===== src/rtl/servo_pkg.sv =====
// Shared types for the servo slew limiter: angle type, scan FSM states and a clamp helper.
package servo_pkg;
    localparam int ANGLE_W = 8;

    typedef logic [ANGLE_W-1:0] angle_t;

    typedef enum logic {SLEW_IDLE, SLEW_SCAN} slew_state_t;

    function automatic angle_t clamp_angle(input angle_t a, input angle_t lim);
        return (a > lim) ? lim : a;
    endfunction
endpackage


===== src/rtl/slew_tick_gen.sv =====
// Free-running divider: tick is high for one cycle every TICK_DIV clocks.
module slew_tick_gen #(
    parameter int TICK_DIV = 1_000_000
) (
    input  logic CLOCK_50,
    input  logic reset_n,
    output logic tick
);
    localparam int CNT_W = (TICK_DIV > 1) ? $clog2(TICK_DIV) : 1;
    localparam logic [CNT_W-1:0] LAST = CNT_W'(TICK_DIV - 1);

    logic [CNT_W-1:0] cnt;

    always_ff @(posedge CLOCK_50 or negedge reset_n) begin
        if (!reset_n)         cnt <= '0;
        else if (cnt == LAST) cnt <= '0;
        else                  cnt <= cnt + 1'b1;
    end

    assign tick = (cnt == LAST);
endmodule


===== src/rtl/servo_slew_limiter.sv =====
// Per-tick rate limiter for servo angle commands; one shared update datapath scans the channels.
// Define SERVO_SLEW_HOME_EN to let home_req retarget every channel to HOME_ANGLE.
module servo_slew_limiter
    import servo_pkg::*;
#(
    parameter int NUM_CH     = 6,
    parameter int TICK_DIV   = 1_000_000,
    parameter int MAX_STEP   = 2,
    parameter int ANGLE_MAX  = 180,
    parameter int HOME_ANGLE = 90
) (
    input  logic                      CLOCK_50,
    input  logic                      reset_n,
    input  logic [ANGLE_W*NUM_CH-1:0] target,
    input  logic [NUM_CH-1:0]         target_we,
    input  logic                      hold,
    input  logic                      home_req,
    output logic [ANGLE_W*NUM_CH-1:0] angle_out,
    output logic [NUM_CH-1:0]         at_target,
    output logic                      busy,
    output logic                      tick
);
    localparam int DW   = ANGLE_W + 1;
    localparam int CH_W = (NUM_CH > 1) ? $clog2(NUM_CH) : 1;
    localparam logic [CH_W-1:0]      LAST_CH = CH_W'(NUM_CH - 1);
    localparam angle_t               A_MAX   = angle_t'(ANGLE_MAX);
    localparam angle_t               HOME    = angle_t'(HOME_ANGLE);
    localparam angle_t               STEP    = angle_t'(MAX_STEP);
    localparam logic signed [DW-1:0] STEP_S  = DW'(MAX_STEP);

    angle_t      tgt   [NUM_CH];
    angle_t      out_q [NUM_CH];
    slew_state_t state, state_nxt;
    logic [CH_W-1:0] ch, ch_nxt;
    logic        scan_en;
    logic        home_hit;

    slew_tick_gen #(.TICK_DIV(TICK_DIV)) u_tick (
        .CLOCK_50 (CLOCK_50),
        .reset_n  (reset_n),
        .tick     (tick)
    );

`ifdef SERVO_SLEW_HOME_EN
    assign home_hit = home_req;
`else
    logic unused_home_req;
    assign unused_home_req = home_req;
    assign home_hit        = 1'b0;
`endif

    // Home request overrides any same-cycle write.
    always_ff @(posedge CLOCK_50 or negedge reset_n) begin
        if (!reset_n) begin
            for (int k = 0; k < NUM_CH; k++) tgt[k] <= HOME;
        end else begin
            for (int k = 0; k < NUM_CH; k++) begin
                if (home_hit)          tgt[k] <= HOME;
                else if (target_we[k]) tgt[k] <= clamp_angle(target[ANGLE_W*k +: ANGLE_W], A_MAX);
            end
        end
    end

    always_ff @(posedge CLOCK_50 or negedge reset_n) begin
        if (!reset_n) begin
            state <= SLEW_IDLE;
            ch    <= '0;
        end else begin
            state <= state_nxt;
            ch    <= ch_nxt;
        end
    end

    always_comb begin
        state_nxt = state;
        ch_nxt    = ch;
        scan_en   = 1'b0;
        case (state)
            SLEW_IDLE: begin
                if (tick && !hold) begin
                    state_nxt = SLEW_SCAN;
                    ch_nxt    = '0;
                end
            end
            SLEW_SCAN: begin
                scan_en = 1'b1;
                if (ch == LAST_CH) begin
                    state_nxt = SLEW_IDLE;
                    ch_nxt    = '0;
                end else begin
                    ch_nxt = ch + 1'b1;
                end
            end
            default: state_nxt = SLEW_IDLE;
        endcase
    end

    assign busy = (state == SLEW_SCAN);

    // Shared update: targets are registered, so a same-cycle write is seen only next tick.
    angle_t              cur_tgt, cur_out, upd;
    logic signed [DW-1:0] d;

    assign cur_tgt = tgt[ch];
    assign cur_out = out_q[ch];

    always_comb begin
        d   = $signed({1'b0, cur_tgt}) - $signed({1'b0, cur_out});
        upd = cur_tgt;
        if (d > STEP_S)       upd = cur_out + STEP;
        else if (d < -STEP_S) upd = cur_out - STEP;
    end

    always_ff @(posedge CLOCK_50 or negedge reset_n) begin
        if (!reset_n) begin
            for (int k = 0; k < NUM_CH; k++) out_q[k] <= HOME;
        end else if (scan_en) begin
            out_q[ch] <= upd;
        end
    end

    for (genvar k = 0; k < NUM_CH; k++) begin : g_out
        assign angle_out[ANGLE_W*k +: ANGLE_W] = out_q[k];
        assign at_target[k]                    = (out_q[k] == tgt[k]);
    end
endmodule

===== config.mk =====
export PLATFORM = ihp-sg13g2
export DESIGN_NAME = servo_slew_limiter
export DESIGN_NICKNAME = d
export VERILOG_FILES = /design/src/rtl/servo_pkg.sv /design/src/rtl/slew_tick_gen.sv /design/src/rtl/servo_slew_limiter.sv
export SDC_FILE = /design/constraint.sdc
export NUM_CORES = 1
export LEC_CHECK = 0
export ABC_AREA = 0
export BUFFER_PORTS_ARGS = -buffer_cell sg13g2_buf_2
export CAP_MARGIN = 30
export CORE_ASPECT_RATIO = 0.6
export CORE_MARGIN = 22
export CORE_UTILIZATION = 30
export CTS_BUF_LIST = sg13g2_buf_4
export CTS_CLUSTER_SIZE = 8
export DETAILED_ROUTE_END_ITERATION = 16
export HOLD_SLACK_MARGIN = 0.12
export PLACE_DENSITY = 0.5
export SKIP_CTS_REPAIR_TIMING = 1
export SYNTH_ARGS = -nofsm -noshare
export SYNTH_HDL_FRONTEND = slang
export SYNTH_SLANG_ARGS = --single-unit
export TNS_END_PERCENT = 10

===== constraint.sdc =====
create_clock -name CLOCK_50 -period 4.5 [get_ports CLOCK_50]
set_input_delay 0.45 -clock CLOCK_50 [delete_from_list [all_inputs] [get_ports CLOCK_50]]
set_output_delay 0.45 -clock CLOCK_50 [all_outputs]
set_load 0.03 [all_outputs]

==> results.md, run 1 <==
* Antenna Violating Nets Remaining at 0
* Metal2 WL at between 10000 and 15000 µm
* Yosys warning total at 1
* Multi-input logic area at 6260 µm²
* Die area at 65400 µm²
* Min-Delay Endpoint: tgt[27]
* Post-Syn Area at 13300 µm²
* HPWL Detailed at 27200 µm
* DRT Pass-1 Iters at 4
* CTS tree: done
* Die Ht at about 210 µm
* R2R Path Start: ch[0]
* Number of core rows at 42
* WL/cell at 34.9 µm
* Commonest cells after routing, fill and taps aside: dfrbpq_1, buf_2, inv_1, mux2_1, xnor2_1
* Final net count at about 1000
* WL Metal4 at 327 µm
* Leakage at 1830 nW
* Sw Share at 16.9%
* Max-fanout violation count at 1
* GP Congestion at 0.544
* Status: finished, violations left
* First-pass GRT wire length at ~50000 µm
* Setup crit end kind: flop
* Worst EP required at 4770 ps
* Total GRT Usage at 6.81%
* Reg clk slew, reported paths at roughly 40 ps
* Worst Tran Pin Value at 574 ps
* Final Cycle Share at 86.7%
* Worst Path Arrival at ~4200 ps
* Final Hold Fails at 0
* RSZ-0062 raised after global routing: false
* Final Max Slew Viols at 0
* IO Count at 114
* Avg Cell Area, Syn at 16.7 µm²
* FMAX at about 260 MHz
* Failing checks: max-fanout violations
* Number of global-route vias before repair at between 6000 and 7000
* CTS root buffer: buf_4
* 1st-iter DRT viols at 206
* Layout Utilization at 34.3%
* Post-Syn Nets at between 800 and 900
* Reg area at 5880 µm²
* Largest net degree at the start of global routing at 17
* Worst Reg-to-Reg Cells at 16
* Max incr delay on CP at between 400 and 500 ps
* Crit path cell chain: buf_1 > buf_1 > mux2_1 > a221oi_1 > xor2_1 > nand3_1 > a21oi_1 > nor3_1 > nor2_1 > nand3_1 > a221oi_1 > buf_1 > o21ai_1 > a221oi_1 > buf_1 > mux2_1
* Flop pwr share at roughly 65%
* Clock sink total at 120
* Die width at 316 µm
* # H-tree levels at 5
* Initial core utilization at approximately 30%
* I/O Buffers at around 110
* CP Launch Type: flop
* Combinational share of power at between 4 and 5%
* Setup CP Type: reg -> reg
* Most common cell after layout, fill and taps aside: dfrbpq_1
* Clock buffer depth at 3
* Seq cells post-synth at 120
* Sequential area share after synthesis at ~44%
* Worst vdd ir at 3380 µV
* Layout Area Growth over Synthesis at 11.2%
* Hold path cells at 2
* Cells after Synth at 798
* Hold Crit Class: in -> reg
* WL final at 33600 µm
* CP max stage cell: a221oi_1
* Hold Crit Start: target[19]
* Gr ovfl total at 0
* Pwr Density at 156 nW/µm²
* TNS Setup at 0 ps
* Min cycle time layout at 3900 ps
* CP max FO at 8
* Core footprint at about 43000 µm²
* Share of cells above drive strength 1 at between 10% and 20%
* Via count at 6004
* Fillers at 2851
* Initial antenna violation count at 0
* NetSw at 0.000390 W
* Well Taps at 0
* Max transition margin at around 77%
* Crit path from: ch[0]
* CP most frequent cell: buf_1
* Vias per inst at roughly 6.2
* Metal3 WL post-DR at 18900 µm
* R2R Path End: angle_out[4]
* Netlist cell types at 37
* Clock group share of total power at 30.6%
* Setup-failing EPs final at 0
* Clk Latency, worst-skew pair at 390 ps
* N_diodes at 0
* Layout Skew at 14.3 ps
* R2r setup slk at 600 ps
* DRC at 0
* Max-Cap Viols at 0
* Cell Int Power at 0.00192 W
* Total CTS buffers at 49
[flip-flops by register name (all words and copies together), names as in the netlist]
register,flops
angle_out,48
ch,3
tgt,48
u_tick.cnt,20
busy,1
[routing by layer]
| layer | global-route usage (%) | share of wire, % | vias up |
|---|---|---|---|
| Metal1 | - | - | 3125 |
| Metal2 | 13.2 | 43 | 2825 |
| Metal3 | 13.9 | 56 | 54 |
| Metal4 | 0 | 0.97 | 0 |
| Metal5 | 0 | 0 | - |
[through the flow]
stage,total power (W),setup WS (ps),cell area (µm²),instances,hold WS [ps]
2_1_floorplan,0.00155,2070,13300,798,259
3_3_place_gp,0.00162,657,14000,905,270
3_5_place_dp,0.00162,595,14000,905,272
4_1_cts,0.00231,590,14800,962,173
5_1_grt,0.00238,243,14800,962,142
6_report,0.00231,599,14800,962,199
[power by group through the flow]
stage                     sequential, W  combinational (W)  clock [W]
after global placement          0.00151           0.000110          0
after detailed placement        0.00151           0.000109          0
after global routing            0.00149           0.000123   0.000766
after CTS                       0.00149           0.000111   0.000710
after floorplan                 0.00149          0.0000600          0
final                           0.00149           0.000110   0.000707
[final cells by class]
cell class | count | area share (%)
clock buffers | 49 | 4.81
clock inverters | 8 | 0.294
inverters | 95 | 3.51
multi-input cells | 527 | 42.3
flip-flops and latches | 120 | 39.7
repair buffers | 163 | 9.37
[Yosys cell counts]
cell      count  area, µm²
a22oi_1      45        488
nand3_1      20        181
mux4_1        6        229
buf_1        28        203
mux2_1       80       1450
nand2_1      52        377
dfrbpq_1    120       5880
and2_1       20        181
nor2_2        3       32.7
or2_1         4       36.3
nand3b_1      2       25.4
or4_1         1       14.5
inv_2         1       7.26
buf_16        2       90.7
buf_8         7        165
xor2_1       10        145
or3_1         3       38.1
buf_4         3       43.5
o21ai_1      40        363
buf_2        16        145
a221oi_1     18        261
nor3_1       11       99.8
nor4_1        4       43.5
nor2_1       38        276
a21oi_2       1       14.5
nand4_1      14        152
a21oi_1      27        245
nor2b_1      24        218
a21o_1       10        127
nand2b_1     19        172
inv_1        94        512
xnor2_1      63        914
nor3_2        3       49.0
nor4_2        1       21.8
and4_1        1       14.5
nand2_2       1       10.9
and3_1        6       76.2
[worst max path at each step]
stage	to	cells after the start
floorplan	angle_out[5]	18
global placement	angle_out[4]	18
detailed placement	angle_out[4]	18
CTS	angle_out[4]	18
global route	angle_out[4]	16
finish	angle_out[4]	16
[logic make-up after synthesis]
family | count (synthesis) | share of synthesized area [%]
AO/OA/AOI/OAI | 141 | 11.3
XOR/XNOR | 73 | 7.96
buffers and inverters | 151 | 8.77
flip-flops | 120 | 44.2
multiplexers | 86 | 12.6
AND/OR/NAND/NOR | 227 | 15.2
[critical path, delay by kind of cell (launching register included)]
family	cells	cell delay (ps)
and+or+nand+nor	4	460
AOI/OAI and AO/OA	5	1400
xor gates and xnor gates	1	260
muxes	2	370
buffers and inverters	4	1010
DFF	1	280
No activity file was read; power rests on OpenSTA's default activity.
==> run 2: changes to the inputs <==
- CORE_MARGIN: 22 -> not set
- PLACE_DENSITY: 0.5 -> not set
- PLACE_DENSITY_LB_ADDON: not set -> 0.25
==> run 2 against run 1 <==
Compared with the run above: clock-buffer cell count is the same; the run still ends with max-fanout violations unresolved; hold slack gained 7.3 ps; critical path type unchanged; non-clock buffer count shrank 1.
==> results.md, run 2 (synthesized netlist as in run 1, its figures left out) <==
* CP max FO at 8
* First-pass GRT wire length at 48100 µm
* Initial antenna violation count at 0
* Core footprint at 43100 µm²
* 1st-iter DRT viols at 249
* Combinational share of power at 4.8%
* Max-fanout violation count at 1
* Vias per inst at ~6.1
* R2R Path Start: ch[0]
* Commonest cells after routing, fill and taps aside: dfrbpq_1, buf_2, inv_1, mux2_1, xnor2_1
* Initial core utilization at a little over 30%
* Final Max Slew Viols at 0
* DRC at 0
* N_diodes at 0
* CP delay by family, top: compound AO/OA/AOI/OAI gates
* Hold Crit Start: target[43]
* CP max stage cell: a221oi_1
* Final Hold Fails at 0
* Number of global-route vias before repair at 6441
* CTS tree: done
* Share of cells above drive strength 1 at 17.9%
* Gr ovfl total at 0
* Max transition margin at between 70% and 80%
* Die width at roughly 310 µm
* R2R Path End: angle_out[8]
* Leakage at 1830 nW
* Max incr delay on CP at 440 ps
* Worst EP required at approximately 4800 ps
* Setup CP Type: reg -> reg
* Highest routed layer: Metal4
* TNS Setup at 0 ps
* R2r setup slk at just over 800 ps
* I/O Buffers at about 110
* Reg clk slew, reported paths at 40 ps
* Setup crit end kind: flop
* Worst Reg-to-Reg Cells at 16
* Metal3 WL post-DR at around 18000 µm
* Worst Path Arrival at 3940 ps
* NetSw at 0.000386 W
* Dpl cell area at 14000 µm²
* Die Ht at approximately 200 µm
* Crit path cell chain: buf_1 > buf_1 > mux2_1 > nor2_1 > a221oi_1 > a21oi_1 > a221oi_1 > o21ai_1 > xor2_1 > nor2_1 > nand3_1 > a221oi_1 > buf_1 > nand2_1 > mux2_1 > mux2_1
* Final Cycle Share at 81.7%
* HPWL Detailed at around 27000 µm
* Total GRT Usage at slightly above 7%
* Setup-failing EPs final at 0
* Largest net degree at the start of global routing at 17
* WL/cell at 34.2 µm
* FMAX at about 270 MHz
* Final instance area at between 10000 and 15000 µm²
* Sw Share at 16.8%
* Max-Cap Viols at 0
* Pre-CTS WS at 859 ps
* Clk Latency, worst-skew pair at 380 ps
* Total CTS buffers at 49
* CP Launch Type: flop
* Min cycle time layout at ~3700 ps
* CP bufs+invs at 3
* Number of core rows at 42
* RSZ-0062 raised after global routing: false
* Metal2 WL at 14200 µm
* DRT Pass-1 Iters at 4
* Final net count at 1013
* Clock group share of total power at 30.6%
* GP Congestion at 0.529
* CTS root buffer: buf_4
* Flop pwr share at 64.7%
* Layout Utilization at 34.4%
* Worst setup margin at 822 ps
* Well Taps at 0
* Die area at 60800 µm²
* Hold path cells at 2
* WL Metal4 at 150 µm
* Hold Crit Class: in -> reg
* Failing checks: max-fanout violations
* WL final at 32900 µm
* IO Count at approximately 110
* Min-Delay Endpoint: tgt[3]
* Fillers at 2798
* Antenna Violating Nets Remaining at 0
* Cell Int Power at 0.00192 W
* Via count at 5858
* Worst Tran Pin Value at 650 ps
* Layout Area Growth over Synthesis at 11.2%
* Layout Skew at 9.84 ps
* Pwr Density at between 150 and 200 nW/µm²
* Most common cell after layout, fill and taps aside: dfrbpq_1
* # H-tree levels at 5
* Clock buffer depth at 3
* Worst vdd ir at 1980 µV
* Clock sink total at 120
* Status: finished, violations left
run 2: worst max-delay path by stage:
stage | to | cells past startpoint | from | slack, ps
6_report | angle_out[8] | 16 | ch[0] | 820
4_1_cts | angle_out[8] | 16 | ch[0] | 850
5_1_grt | angle_out[18] | 17 | ch[0] | 480
2_1_floorplan | angle_out[5] | 18 | ch[0] | 2070
3_3_place_gp | angle_out[0] | 16 | ch[0] | 910
3_5_place_dp | angle_out[0] | 16 | ch[0] | 860
run 2: through the flow:
stage                     cells  hold slack [ps]  power, W
after CTS                   961              174   0.00231
after floorplan             798              259   0.00155
final                       961              206   0.00230
after detailed placement    904              275   0.00162
after global routing        961              157   0.00238
after global placement      904              270   0.00162
run 2: power by group through the flow:
stage	Clock [W]	Sequential (W)	Combinational, W
after global routing	0.000767	0.00149	0.000122
after detailed placement	0	0.00151	0.000109
after CTS	0.000706	0.00149	0.000110
after floorplan	0	0.00149	0.0000600
after global placement	0	0.00151	0.000109
final	0.000704	0.00149	0.000110
run 2: layout make-up:
cell class | instances | area, µm² | share of cell area, %
Multi-Input combinational cell | 527 | 6260 | 42.3
Sequential cell | 120 | 5880 | 39.7
Timing Repair Buffer | 162 | 1380 | 9.33
Clock buffer | 49 | 711 | 4.81
Inverter | 95 | 519 | 3.51
Clock inverter | 8 | 43.5 | 0.294
run 2: metal layers:
metal	GRT usage, %	vias to the layer above
Metal1	-	3125
Metal2	13.5	2692
Metal3	14.6	41
Metal4	0	0
Metal5	0	-
==> run 3: changes to the inputs <==
- clock period: 4.5 -> 2.95 ns (I/O delays scaled with it)
==> run 3 against run 2 <==
Compared with the run above: the run still ends with max-fanout violations unresolved; register-to-register slack lost 660 ps; total power grew 55%; cell count grew 13%; setup slack worse by 660 ps; maximum frequency up 32%; clock-buffer cell count is the same; wire length up 5.5%.
==> results.md, run 3 (synthesized netlist as in run 1, its figures left out) <==
* Worst Tran Pin Value at 584 ps
* Via count at 6479
* Hold Crit Class: in -> reg
* 1st-iter DRT viols at 244
* Layout Area Growth over Synthesis at 24.0%
* Most common cell after layout, fill and taps aside: buf_2
* Final Hold Fails at 0
* Share of cells above drive strength 1 at 20.6%
* Worst vdd ir at approximately 8300 µV
* Core footprint at 43100 µm²
* Well Taps at 0
* Cell Int Power at roughly 0.003 W
* FMAX at 359 MHz
* Max-Cap Viols at 0
* Initial antenna violation count at 0
* Final instance area at 16500 µm²
* HPWL Detailed at 27600 µm
* Total GRT Usage at 7.32%
* Final net count at 1140
* Clock group share of total power at 30.2%
* Clock sink total at 120
* Die Ht at 198 µm
* Dpl cell area at 14600 µm²
* CTS root buffer: buf_4
* Initial core utilization at 30.9%
* Flop pwr share at 63.8%
* Sw Share at 16.8%
* Hold_ws at 167 ps
* CTS tree: done
* Largest net degree at the start of global routing at 17
* Reg clk slew, reported paths at 40 ps
* Status: finished, violations left
* Failing checks: max-fanout violations
* IO Count at approximately 110
* Layout Skew at 12.8 ps
* Number of global-route vias before repair at 6746
* WL/cell at 31.8 µm
* Leakage at 1750 nW
* # H-tree levels at 5
* DRT Pass-1 Iters at 4
* Antenna Violating Nets Remaining at 0
* NetSw at 0.000600 W
* DRC at 0
* Pwr Density at 216 nW/µm²
* # placed instances at 961
* Setup-failing EPs final at 0
* Setup crit end kind: flop
* Max-fanout violation count at 1
* WL final at between 30000 and 40000 µm
* Commonest cells after routing, fill and taps aside: buf_2, dfrbpq_1, inv_1, buf_1, mux2_1
* Setup CP Type: reg -> reg
* Final Cycle Share at a little over nine tenths
* Clk Latency, worst-skew pair at about 390 ps
* Vias per inst at 5.95
* Final Max Slew Viols at 0
* Min cycle time layout at around 2800 ps
* Clock buffer depth at 3
* Combinational share of power at 6.0%
* Layout Utilization at approximately two fifths
* GP Congestion at roughly 0.53
* Die area at 60800 µm²
* First-pass GRT wire length at 49500 µm
* I/O Buffers at roughly 110
* Post-Layout Cell Count at 1088
* Die width at between 300 and 400 µm
* Worst Path Arrival at 3050 ps
* Number of core rows at 42
* Worst EP required at 3210 ps
* N_diodes at 0
* Gr ovfl total at 0
* CP Launch Type: flop
* CP max FO at 8
* Max transition margin at 76.7%
* Total CTS buffers at 49
run 3: cell count changes in the layout (fill, tap and decap cells not counted), moves of 3 or more:
cell	previous run	this run
buf_1	49	81
buf_2	113	135
buf_4	49	60
buf_8	0	9
dlygate4sd3_1	0	53
nor2b_1	24	21
nor2b_2	0	3
run 3: power by group through the flow:
stage | registers, W | logic, W | clock network, W
3_3_place_gp | 0.00230 | 0.000169 | 0
2_1_floorplan | 0.00228 | 0.0000915 | 0
3_5_place_dp | 0.00230 | 0.000169 | 0
6_report | 0.00228 | 0.000215 | 0.00108
4_1_cts | 0.00228 | 0.000171 | 0.00108
5_1_grt | 0.00228 | 0.000236 | 0.00116
run 3: path summary, 6_finish.rpt:
| check | startpoint | endpoint | slack [ps] | cells after the start |
|---|---|---|---|---|
| max | ch[0] | angle_out[33] | 160 | 21 |
| min | target[46] | tgt[6] | 170 | 3 |
| max reg2reg | ch[0] | angle_out[33] | 160 | 21 |
| min reg2reg | u_tick.cnt[1] | u_tick.cnt[1] | 280 | 1 |
| max in group asynchronous | reset_n | u_tick.cnt[11] | 2030 | 4 |
| min in group asynchronous | reset_n | angle_out[45] | 370 | 2 |
run 3: final cells by class:
class | instances | area [µm²]
Clock buffer | 49 | 711
Timing Repair Buffer | 289 | 3050
Clock inverter | 8 | 43.5
Inverter | 95 | 519
Sequential cell | 120 | 5880
Multi-Input combinational cell | 527 | 6300
Fill cell | 2742 | 26600
run 3: routing by layer:
layer	track usage, %	wire [µm]	part of all wire [%]	up-vias
Metal1	-	-	-	3387
Metal2	13.9	15000	43	2996
Metal3	15.2	19200	55	90
Metal4	0	379	1.1	6
Metal5	0	131	0.38	-
run 3: worst max-delay path, stage by stage (launching register included):
cell and delay, ps:
dfrbpq_2 220, buf_8 100, buf_2 100, nand2b_1 90, nand3_1 50, buf_4 110
nand3_1 230, nor3_2 180, a221oi_1 140, o21ai_1 140, xor2_1 130, buf_1 100
o21ai_1 100, o21ai_1 90, a221oi_1 190, buf_4 170, buf_1 90, nand3_1 80
o21ai_1 50, buf_2 120, buf_1 90, mux2_1 90
run 3: stage by stage:
step	TNS [ps]	total power, W	setup slack, ps
after floorplan	0	0.00237	520
after global placement	0	0.00247	85.9
after detailed placement	0	0.00247	19.4
after CTS	-2.70	0.00353	-2.70
after global routing	-83.8	0.00368	-22.7
final	0	0.00357	162
